--- src/rtl/uart_rx_key_pkg.sv ---
`default_nettype none
// ============================================================================
//  Module      : uart_rx_key_pkg
//  Description : Constants shared by the keypad UART receive and transmit
//                paths: ASCII key codes, oversampling ratio, receiver FSM
//                state encoding and small decode helpers.
//  Revision    : 1.0  initial release
// ============================================================================
package uart_rx_key_pkg;

  // Oversampling ratio of the receive sampler (fixed)
  localparam int OVERSAMPLE = 16;

  // Width of the per-bit sample counter and the sample index at bit centre
  localparam int          SAMPLE_CNT_W = 4;
  localparam logic [3:0]  MID_SAMPLE   = 4'd8;
  localparam logic [3:0]  SAMP_LAST    = 4'(OVERSAMPLE - 1);

  // ASCII codes produced by keys 1..4
  localparam logic [7:0]  KEY1_ASCII = 8'd49;
  localparam logic [7:0]  KEY2_ASCII = 8'd50;
  localparam logic [7:0]  KEY3_ASCII = 8'd51;
  localparam logic [7:0]  KEY4_ASCII = 8'd52;

  // Receiver FSM encoding
  localparam int STATE_W = 3;
  typedef logic [STATE_W-1:0] state_t;

  localparam state_t ST_IDLE      = 3'd0;
  localparam state_t ST_START     = 3'd1;
  localparam state_t ST_DATA      = 3'd2;
  localparam state_t ST_STOP      = 3'd3;
  localparam state_t ST_WAIT_IDLE = 3'd4;

  // One-hot key decode: bit0 = '1' .. bit3 = '4', zero for any other byte
  function automatic logic [3:0] key_decode(input logic [7:0] b);
    logic [3:0] k;
    k = 4'b0000;
    case (b)
      KEY1_ASCII: k = 4'b0001;
      KEY2_ASCII: k = 4'b0010;
      KEY3_ASCII: k = 4'b0100;
      KEY4_ASCII: k = 4'b1000;
      default:    k = 4'b0000;
    endcase
    return k;
  endfunction

  // Two-out-of-three majority vote
  function automatic logic majority3(input logic a, input logic b, input logic c);
    return (a & b) | (a & c) | (b & c);
  endfunction

endpackage
`default_nettype wire

--- src/rtl/uart_baud_tick.sv ---
`default_nettype none
// ============================================================================
//  Module      : uart_baud_tick
//  Description : Oversampling tick generator. Emits a 1-cycle tick every
//                DIV = CLK_FREQ/(BAUD*OVERSAMPLE) clocks; restart realigns the
//                phase so the first tick lands DIV clocks after the restart.
//  Revision    : 1.0  initial release
// ============================================================================
module uart_baud_tick
  import uart_rx_key_pkg::*;
#(
  parameter int CLK_FREQ = 50_000_000,
  parameter int BAUD     = 9600
) (
  input  logic clk_50MHz,
  input  logic rst,
  input  logic restart,
  output logic tick
);

  // Divider ratio (integer floor); must be at least 1
  localparam int DIV   = CLK_FREQ / (BAUD * OVERSAMPLE);
  localparam int CNT_W = (DIV > 1) ? $clog2(DIV) : 1;
  localparam logic [CNT_W-1:0] DIV_LAST = CNT_W'(DIV - 1);

  logic [CNT_W-1:0] r_cnt;
  logic             r_tick;

  // Free-running divider, reloaded to zero on restart
  always_ff @(posedge clk_50MHz) begin
    if (rst || restart) begin
      r_cnt  <= '0;
      r_tick <= 1'b0;
    end else if (r_cnt == DIV_LAST) begin
      r_cnt  <= '0;
      r_tick <= 1'b1;
    end else begin
      r_cnt  <= r_cnt + 1'b1;
      r_tick <= 1'b0;
    end
  end

  assign tick = r_tick;

endmodule
`default_nettype wire

--- src/rtl/uart_rx_key.sv ---
`default_nettype none
// ============================================================================
//  Module      : uart_rx_key
//  Description : 16x oversampling 8N1 UART receiver. Presents each good byte
//                with a 1-cycle uart_rdsig strobe, flags bad stop bits with
//                frame_err, and decodes ASCII '1'..'4' into a one-hot key_hit.
//  Revision    : 1.0  initial release
// ============================================================================
module uart_rx_key
  import uart_rx_key_pkg::*;
#(
  parameter int CLK_FREQ = 50_000_000,
  parameter int BAUD     = 9600
) (
  input  logic       clk_50MHz,
  input  logic       rst,
  input  logic       uart_rx,
  output logic [7:0] uart_dataout,
  output logic       uart_rdsig,
  output logic       frame_err,
  output logic [3:0] key_hit,
  output logic       busy
);

  // Bit-period positions within a frame: 0 = start, 1..8 = data, 9 = stop
  localparam logic [3:0] LAST_DATA_POS = 4'd8;

  // Synchronizer and edge detect
  logic r_sync1;
  logic r_sync2;
  logic r_rx_prev;
  logic w_rx;
  logic w_fall;
  logic w_start_det;

  // Timing
  logic                    w_tick;
  logic [SAMPLE_CNT_W-1:0] r_samp_cnt;   // index of the most recent sample
  logic [3:0]              r_bit_pos;
  logic                    w_samp_mid;   // this tick takes sample 8
  logic                    w_samp_late;  // this tick takes sample 9 (vote window complete)

  // Data path
  logic [1:0] r_win;                     // samples 7 and 8 of the current bit
  logic       w_vote;
  logic [7:0] r_shift;
  logic [3:0] r_high_cnt;

  // FSM
  state_t r_state;
  state_t w_state_next;

  // Output decode and registers
  logic       w_byte_ok;
  logic       w_byte_bad;
  logic [3:0] w_key_next;
  logic [7:0] r_dataout;
  logic       r_rdsig;
  logic       r_ferr;
  logic [3:0] r_key;

  uart_baud_tick #(
    .CLK_FREQ (CLK_FREQ),
    .BAUD     (BAUD)
  ) u_baud_tick (
    .clk_50MHz (clk_50MHz),
    .rst       (rst),
    .restart   (w_start_det),
    .tick      (w_tick)
  );

  assign w_rx        = r_sync2;
  assign w_fall      = r_rx_prev & ~w_rx;
  assign w_start_det = (r_state == ST_IDLE) && w_fall;
  assign w_samp_mid  = w_tick && (r_samp_cnt == (MID_SAMPLE - 4'd1));
  assign w_samp_late = w_tick && (r_samp_cnt == MID_SAMPLE);
  assign w_vote      = majority3(r_win[1], r_win[0], w_rx);

  // Two-flop synchronizer plus one history flop for falling-edge detection
  always_ff @(posedge clk_50MHz) begin
    if (rst) begin
      r_sync1   <= 1'b1;
      r_sync2   <= 1'b1;
      r_rx_prev <= 1'b1;
    end else begin
      r_sync1   <= uart_rx;
      r_sync2   <= r_sync1;
      r_rx_prev <= r_sync2;
    end
  end

  // FSM state register
  always_ff @(posedge clk_50MHz) begin
    if (rst) begin
      r_state <= ST_IDLE;
    end else begin
      r_state <= w_state_next;
    end
  end

  // FSM next-state logic
  always_comb begin
    w_state_next = r_state;
    case (r_state)
      ST_IDLE: begin
        if (w_fall) begin
          w_state_next = ST_START;
        end
      end
      ST_START: begin
        if (w_samp_mid) begin
          w_state_next = w_rx ? ST_IDLE : ST_DATA;
        end
      end
      ST_DATA: begin
        if (w_samp_late && (r_bit_pos == LAST_DATA_POS)) begin
          w_state_next = ST_STOP;
        end
      end
      ST_STOP: begin
        if (w_samp_late) begin
          w_state_next = w_vote ? ST_IDLE : ST_WAIT_IDLE;
        end
      end
      ST_WAIT_IDLE: begin
        if (w_tick && w_rx && (r_high_cnt == SAMP_LAST)) begin
          w_state_next = ST_IDLE;
        end
      end
      default: w_state_next = ST_IDLE;
    endcase
  end

  // FSM output decode: strobe requests and key decode for the completed frame
  always_comb begin
    w_byte_ok  = 1'b0;
    w_byte_bad = 1'b0;
    w_key_next = 4'b0000;
    if ((r_state == ST_STOP) && w_samp_late) begin
      w_byte_ok  = w_vote;
      w_byte_bad = ~w_vote;
      if (w_vote) begin
        w_key_next = key_decode(r_shift);
      end
    end
  end

  assign busy = (r_state != ST_IDLE);

  // Sample and bit-period counters, aligned to the detected falling edge
  always_ff @(posedge clk_50MHz) begin
    if (rst || w_start_det) begin
      r_samp_cnt <= '0;
      r_bit_pos  <= '0;
    end else if (w_tick && (r_state != ST_IDLE)) begin
      r_samp_cnt <= r_samp_cnt + 1'b1;
      if (r_samp_cnt == SAMP_LAST) begin
        r_bit_pos <= r_bit_pos + 4'd1;
      end
    end
  end

  // Vote window history and LSB-first shift register
  always_ff @(posedge clk_50MHz) begin
    if (rst) begin
      r_win   <= 2'b11;
      r_shift <= '0;
    end else begin
      if (w_tick) begin
        r_win <= {r_win[0], w_rx};
      end
      // Position 0 is the start bit; its late sample is ignored
      if ((r_state == ST_DATA) && w_samp_late && (r_bit_pos != 4'd0)) begin
        r_shift <= {w_vote, r_shift[7:1]};
      end
    end
  end

  // Consecutive high-tick counter used to leave WAIT_IDLE after a line fault
  always_ff @(posedge clk_50MHz) begin
    if (rst || (r_state != ST_WAIT_IDLE) || !w_rx) begin
      r_high_cnt <= '0;
    end else if (w_tick) begin
      r_high_cnt <= r_high_cnt + 4'd1;
    end
  end

  // Registered outputs: data held between good bytes, strobes for one cycle
  always_ff @(posedge clk_50MHz) begin
    if (rst) begin
      r_dataout <= '0;
      r_rdsig   <= 1'b0;
      r_ferr    <= 1'b0;
      r_key     <= 4'b0000;
    end else begin
      r_rdsig <= w_byte_ok;
      r_ferr  <= w_byte_bad;
      r_key   <= w_key_next;
      if (w_byte_ok) begin
        r_dataout <= r_shift;
      end
    end
  end

  assign uart_dataout = r_dataout;
  assign uart_rdsig   = r_rdsig;
  assign frame_err    = r_ferr;
  assign key_hit      = r_key;

endmodule
`default_nettype wire

--- config.mk ---
export PLATFORM = ihp-sg13g2
export DESIGN_NAME = uart_rx_key
export DESIGN_NICKNAME = d
export VERILOG_FILES = /design/src/rtl/uart_rx_key_pkg.sv /design/src/rtl/uart_baud_tick.sv /design/src/rtl/uart_rx_key.sv
export SDC_FILE = /design/constraint.sdc
export NUM_CORES = 1
export LEC_CHECK = 0
export ABC_AREA = 1
export BUFFER_PORTS_ARGS = -buffer_cell sg13g2_buf_2
export CAP_MARGIN = 20
export CORE_MARGIN = 18
export CORE_UTILIZATION = 42
export CTS_BUF_LIST = sg13g2_buf_2
export CTS_CLUSTER_DIAMETER = 60
export DETAILED_ROUTE_END_ITERATION = 10
export PLACE_DENSITY = 0.62
export SLEW_MARGIN = 20
export SYNTH_ARGS = -nofsm -noshare
export SYNTH_HDL_FRONTEND = slang
export SYNTH_SLANG_ARGS = --single-unit
--- constraint.sdc ---
create_clock -name clk_50MHz -period 2.1 [get_ports clk_50MHz]
set_input_delay 0.21 -clock clk_50MHz [delete_from_list [all_inputs] [get_ports clk_50MHz]]
set_output_delay 0.21 -clock clk_50MHz [all_outputs]
set_load 0.005 [all_outputs]
Word-level counts from Yosys, hierarchy flattened

Cells that the tools add are included.

Bitwise operators: 9
Muxes and demuxes: 11
Divide/modulo/power cells: 0
Reduce and logical (&&, ||, !) cells: 22
Equality and inequality tests: 20
Add/subtract/negate cells: 4
$lt $le $gt $ge: 0
Shifts and indexed selects: 0
$mul: 0

Operators by type and width:

| kind                | number |
|---|---|
| $eq 8x6->1 const B  | 4 |
| $mux 3              | 6 |
| $eq 4x4->1 const B  | 4 |
| $pmux 4 s4          | 1 |
| $pmux 3 s5          | 1 |
| $add 4x1->4 const B | 3 |
| $logic_and 1x1->1   | 10 |
| $ne 2x2->1 const B  | 5 |
| $add 9x1->9 const B | 1 |
| $eq 9x9->1 const B  | 1 |
| $eq 3x2->1 const B  | 2 |
| $reduce_and 5->1    | 1 |
| $and 1x1->1         | 4 |
| $eq 4x3->1 const B  | 1 |
| $reduce_bool 4->1   | 1 |
| $reduce_or 2->1     | 2 |
| $eq 3x1->1 const B  | 1 |
| $eq 3x3->1 const B  | 1 |
| $logic_not 3->1     | 1 |
| $logic_or 1x1->1    | 3 |
| $ne 3x3->1 const B  | 1 |
| $not 1->1           | 3 |
| $reduce_bool 3->1   | 1 |
| $reduce_or 3->1     | 1 |
| other kinds (5)     | 7 |

Input bits: 3
Memories kept: 0
RAM bits: 0
Bits in read-only memories: 0
Word-level logic and storage cells: 81
Register bits after elaboration: 52
Latch bits: 0
Output and inout port bits: 15

Depth between registers and ports, before layout

Gate-level depths: netlist of run 1.

Depth in word-level cells: 6
Mapped depth: 10
Mapped depth without buffers: 10

Modules after synthesis

A second synthesis of run 1 with hierarchy kept.

Cells, all modules: 282
Area total of the unflattened synthesis: 4494.3 um2

Modules (own cells, without submodules):

| module         | instances | area each (um2) | cells each | seq. area each (um2) |
|---|---|---|---|---|
| uart_rx_key    | 1         | 3657.8          | 232        | 2057.5 |
| uart_baud_tick | 1         | 836.4           | 50         | 489.9 |

Worst setup path after synthesis of run 1

Ideal clock, no wire load.

Path kind: reg-to-reg
From: register r_state[2]
To: register r_shift[6]
Clock period less this slack: 1.089 ns
Arrival: 0.963 ns
Data required time: 1.974 ns
Setup time: 0.126 ns
Path slack: 1.011 ns
Stages on the path, launching flop included: 9
Buffers on the path: 2
Cell sequence: dfrbpq_1 -> nor2_1 -> inv_1 -> nor2_1 -> nand4_1 -> buf_1 -> buf_1 -> o21ai_1 -> a21oi_1

Longest elaborated chain between the ends: 3

Ends and longest elaborated chain:

| element                        | line               | source |
|---|---|---|
| start, declared                | uart_rx_key.sv:50  | `state_t r_state;` |
| start signal, assigned         | uart_rx_key.sv:97  | `r_state <= w_state_next;` |
| $eq 3x2->1                     | uart_rx_key.sv:173 | `if ((r_state == ST_DATA) && w_samp_late && (r_bit_pos != 4'd0)) begin` |
| $logic_and 1x1->1 (2 in a row) | uart_rx_key.sv:173 |  |
| end signal, assigned           | uart_rx_key.sv:174 | `r_shift <= {w_vote, r_shift[7:1]};` |
| end, declared                  | uart_rx_key.sv:46  | `logic [7:0] r_shift;` |

Every way passes these cells.
A chain may end at the register's enable or synchronous reset.

Worst setup path after layout of run 1

Same ends and word-level chain as after synthesis.

==> metrics, run 1 <==
status finished clean; Crit path arrival time between 1.5 and 2 ns; area occupied by multi-input gates 1613 sq um; critical path capture point type register; Hold Path Class in2reg; Top delay family on crit path simple AND/OR/NAND/NOR gates; hold_buf cts 0; final setup vio count 0; CTS root buffer buf_2; CTS tree built; worst-skew pair later-pin latency about 0.27 ns; Synth top area share 0.5780; Bufs on Longest Clock Path 2; Vias/cell 5.170; CTS clk-pin slew, worst paths 0.08 ns; Slowest cell on crit path dfrbpq_1; post-synthesis cell area 4407 sq um; worst slack, placed roughly 0.73 ns; max_slew headroom 0.8856; Filler cells 600; Clock Sink Count 52; final hold viol count 0; Synth area leader dfrbpq_1; synthesis warning total 1; nets@finish approximately 370; crit-path cells nor2_1, inv_1, nor2_1, nand4_1, buf_1, buf_1, o21ai_1, a21oi_1; max-fanout violation count 0; Distinct cells, synth 22; worst setup margin between 0.7 and 0.8 ns; first-pass GRT wire length approximately 11,000 microns; slew at the pin closest to its max-slew limit approximately 0.29 ns; unrepaired setup endpoints after global routing no; Fin Setup TNS 0 ns; initial antenna violation count 0; total design power 1.908 mW; initial core utilization 0.4407; crit path kind reg2reg; Post-Syn Instances 280; wire per inst 17.65 microns; Post-CTS Setup Bufs 0; dominant synthesized flop cell dfrbpq_1; DR iter-0 viols between 80 and 90; max_cap viols 0; commonest non-fill, non-tap cells in the layout dfrbpq_1, tiehi, nor2_1; largest net degree at the start of global routing 9; Die Y approximately 140 microns; first-pass iteration count of the detailed router 4; synth top area cells dfrbpq_1, nor2_1, nand2_1; Metal4 WL around 55 microns; ant diodes 0; ANT nets after route 0; CP Launch Type register; vias in the first global route roughly 1.9k; Critical path buffers and inverters 3; final worst clock skew about 0.0098 ns; period utilization 0.6652; post-CTS sizing 0; port bufs 17; slowest stage delay, CP around 0.25 ns; num rows 26; Taps Inserted 0; LEAKAGE ~320 nW; sequential fraction of the synthesis area 0.5780; Final Core Density 0.5045; final WL around 6400 microns; GRT overflow 0; DR WL Metal3 about 2900 microns; Ports 18; via count about 1.9k; Final min period 1.397 ns; FF+latch area 2547 sq um; Die X around 140 microns; crit path max fanout 8; hpwl dp approximately 5000 microns; Area growth, synth to finish 14.49%; worst endpoint required time roughly 2.3 ns; P per Cell Area 378.1 nW/um^2; Max Transition Viols Final 0; synthesis-stage register bit count 52; Core Footprint about 10,000 sq um; Max Fclk roughly 700 MHz; share of layout cells above drive strength 1 0.07945; Avg Inst Size Synth approximately 16 sq um; drt drc 0; die area roughly 19,000 sq um; # H-tree levels 3; CTS Buf Count 9; wl on Metal2 about 3500 microns; gr usage total 0.04942; worst vdd ir 0.004606 V; routability congestion estimate around 0.46
==> cells in the mapped netlist, drive strengths merged (2+ instances only) <==
master and n:
a21oi 25, nor3 23, nand2b 5, buf 8
inv 30, nor2b 6, o21ai 12, xnor2 2
nand3 21, nand4 2, nor4 3, dfrbpq 52
nand2 37, nand3b 4, nor2 48
==> kinds of logic after synthesis <==
kind of cell	after synthesis	share of synthesized area
other cells	1	0.001647
flops	52	0.5780
xor+xnor	2	0.006587
buf+inv	38	0.05434
compound gates	37	0.07616
simple gates	150	0.2832
==> final cells by class <==
type                    count  share of cell area
tie cells                  52             0.07479
flip-flops and latches     52              0.5049
repair buffers             29             0.04782
clock buffers               9             0.01618
multi-input cells         189              0.3197
inverters                  30             0.03236
clock inverters             4            0.004315
==> path summary, 6_finish.rpt <==
| kind | slack [ns] | depth (start not counted) | end | start |
|---|---|---|---|---|
| hold reg to reg | 0.28 | 1 | r_sync2 | r_sync1 |
| hold / removal | 0.1 | 2 | r_sync1 | uart_rx |
| setup reg to reg | 0.70 | 8 | r_shift[6] | r_state[2] |
| setup / recovery | 0.70 | 8 | r_shift[6] | r_state[2] |
==> layer usage <==
metal / part of all wire / global-route usage / vias to the layer above
Metal5: 0 / 0 / -
Metal4: 0.0085 / 0 / 0
Metal3: 0.45 / 0.07774 / 13
Metal2: 0.54 / 0.1258 / 807
Metal1: - / - / 1067
==> registers in the layout (all words and copies together), names as in the netlist <==
signal	cells
r_sync1	1
u_baud_tick.tick	1
u_baud_tick.r_cnt	9
r_state	3
r_high_cnt	4
key_hit	4
r_shift	8
r_bit_pos	4
uart_dataout	8
uart_rdsig	1
frame_err	1
r_win	2
r_samp_cnt	4
r_rx_prev	1
r_sync2	1
==> power by group <==
| group | internal (mW) | total, mW | switching [mW] |
|---|---|---|---|
| combinational | 0.0816 | 0.230 | 0.148 |
| sequential | 1.36 | 1.38 | 0.0193 |
| clock | 0.0911 | 0.299 | 0.208 |
| total | 1.53 | 1.91 | 0.375 |
==> per-stage QoR <==
stage               std cells  area [sq um]  hold WS (ns)
floorplan                 331          4777        0.2463
global placement          352          4942        0.2578
detailed placement        352          4942        0.2577
CTS                       365          5046       0.08172
global route              365          5046       0.05514
finish                    365          5046       0.09704
==> worst reg2reg max path, delay by kind of cell (launching register included) <==
family	cells	stage delay [ns]
buf+inv	3	0.41
flops	1	0.25
simple gates	3	0.44
compound gates	2	0.16
Note: power is estimated with default switching activity, not from simulation.
==> run 2: changes to the inputs <==
- clock period: 2.1 -> 1.4 ns (I/O delays scaled with it)
==> metrics, run 2 (synthesized netlist as in run 1, its figures left out) <==
port bufs 17 (unchanged); Filler cells 605 (+0.83%); period utilization 0.8785 (+0.2133); Cell Area, Placed 4966 sq um (+0.48%); Slowest cell on crit path dfrbpq_1; initial antenna violation count 0 (unchanged); Post-CTS Setup Bufs 0 (unchanged); # H-tree levels 3 (unchanged); CTS tree built; worst setup margin 0.1701 ns (-0.5329 ns); final worst clock skew 0.01100 ns (+0.001210 ns); Clock Sink Count 52 (unchanged); CTS clk-pin slew, worst paths 0.08 ns (about the same); Die X 138.4 microns (unchanged); NetSw 0.5591 mW (+49%); unrepaired setup endpoints after global routing no; first-pass iteration count of the detailed router 4 (unchanged); Final Core Density 0.5103 (+0.005805); critical path capture point type register; Cell Int Power 2.303 mW (+50%); ANT nets after route 0 (unchanged); Fin Setup TNS 0 ns (unchanged); drt drc 0 (unchanged); initial core utilization 0.4407 (unchanged); worst hold slack 0.2797 ns (+0.1826 ns); largest net degree at the start of global routing 9 (unchanged); crit path max fanout 7 (-1); Min-Delay Startpoint r_sync1; num rows 26 (unchanged); Worst R2R Start r_state[2]; Die Y 138.4 microns (unchanged); Vias/cell 5.008 (-3.1%); LEAKAGE 316.5 nW (-1.1%); gr usage total 0.04811 (-0.001307); worst slack, placed 0.1557 ns (-0.5783 ns); crit path kind reg2reg; Post-Layout Cell Count 370 (+1.4%); hpwl dp 4722 microns (-5.2%); Bufs on Longest Clock Path 2 (unchanged); switch share 0.1953 (-0.001169); CTS root buffer buf_2; max reg flops 9 (unchanged); Seq pwr share 0.722 (about the same); die area 19,160 sq um (unchanged); CP Launch Type register; Taps Inserted 0 (unchanged); GRT overflow 0 (unchanged); Area growth, synth to finish 15.81%; Max Fclk 813.1 MHz (+14%); worst endpoint required time 1.56 ns (-0.69 ns); Critical path buffers and inverters 3 (unchanged); nets@finish 371 (+1.4%); Top delay family on crit path simple AND/OR/NAND/NOR gates; ant diodes 0 (unchanged); max-fanout violation count 0 (unchanged); CP Launch Point r_state[2]; Placed Cells 355 (+0.85%); Crit path arrival time 1.39 ns (-0.15 ns); P per Cell Area 560.7 nW/um^2 (+48%); Ports 18 (unchanged); vias in the first global route 1,907 (-0.88%); fin area 5104 sq um (+1.2%); commonest non-fill, non-tap cells in the layout dfrbpq_1, tiehi, nor2_1; clock share of power 0.155 (-0.002); Core Footprint 10,000 sq um (unchanged); max_cap viols 0 (unchanged); wire per inst 16.54 microns (-6.3%); slew at the pin closest to its max-slew limit 0.3209 ns (+0.03397 ns); slowest stage delay, CP 0.24 ns (about the same); slack of the worst reg-to-reg path 0.17 ns (-0.53 ns); CTS Buf Count 9 (unchanged); share of layout cells above drive strength 1 0.08378 (+0.004332); final setup vio count 0 (unchanged); worst-skew pair later-pin latency 0.27 ns (about the same); DR iter-0 viols 91 (+5.8%); status finished clean; crit-path cells nor2_1, inv_1, nor2_1, nand4_1, buf_2, buf_1, o21ai_1, a21oi_1; Final min period 1.230 ns (-0.1671 ns); via count 1,853 (-1.8%); max_slew headroom 0.8720 (-0.01355); final WL 6119 microns (-5.0%); most frequent CP cell nor2_1; Max Transition Viols Final 0 (unchanged); first-pass GRT wire length 10,610 microns (-2.1%); total design power 2.862 mW (+50%); Hold Path Class reg2reg; routability congestion estimate 0.4671 (+0.99%); largest reg by FF count u_baud_tick.r_cnt; final hold viol count 0 (unchanged); Comb power frac 0.122 (+0.002); worst vdd ir 0.003539 V (-23%)
==> run 2: changes by cell type in the layout (fill, tap and decap cells not counted), sizes merged <==
cell | before | now
buf | 38 | 41
dlygate4sd3 | 0 | 2
==> run 2: power groups by stage <==
stage | sequential (mW) | clock (mW) | combinational (mW)
3_3_place_gp | 2.11 | 0 | 0.342
5_1_grt | 2.06 | 0.529 | 0.402
3_5_place_dp | 2.11 | 0 | 0.345
6_report | 2.07 | 0.444 | 0.350
2_1_floorplan | 2.10 | 0 | 0.263
4_1_cts | 2.06 | 0.474 | 0.347
==> run 2: worst paths after layout <==
check | end | cells after the start
setup / recovery | r_shift[7] | 8
hold reg to reg | r_sync2 | 1
hold / removal | r_sync2 | 1
setup reg to reg | r_shift[7] | 8
==> run 2: cell type report <==
cell class	count	area, sq um	share of cell area
Inverter	30	163.3	0.03199
Clock inverter	4	21.77	0.004266
Multi-Input combinational cell	189	1613	0.3160
Clock buffer	9	81.65	0.01600
Sequential cell	52	2547	0.4991
Tie cell	52	377.4	0.07394
Timing Repair Buffer	34	299.4	0.05866
==> run 2: repair_timing <==
action	CTS	global route
endpoints found under the hold margin	0	2
gates resized for setup	0	1
hold buffers	0	2
endpoints found under the setup margin	0	1
==> run 2: worst reg2reg max path, delay by kind of cell, from the launching register on <==
family | cells | stage delay, ns
AOI/OAI and AO/OA | 2 | 0.13
DFF | 1 | 0.24
and+or+nand+nor | 3 | 0.44
buffers and inverters | 3 | 0.33
==> run 2: metal layers <==
metal | global-route usage | up-vias | routed length (microns)
Metal5 | 0 | - | 0
Metal4 | 0 | 0 | 71
Metal3 | 0.07518 | 12 | 2764
Metal2 | 0.1232 | 760 | 3283
Metal1 | - | 1081 | -
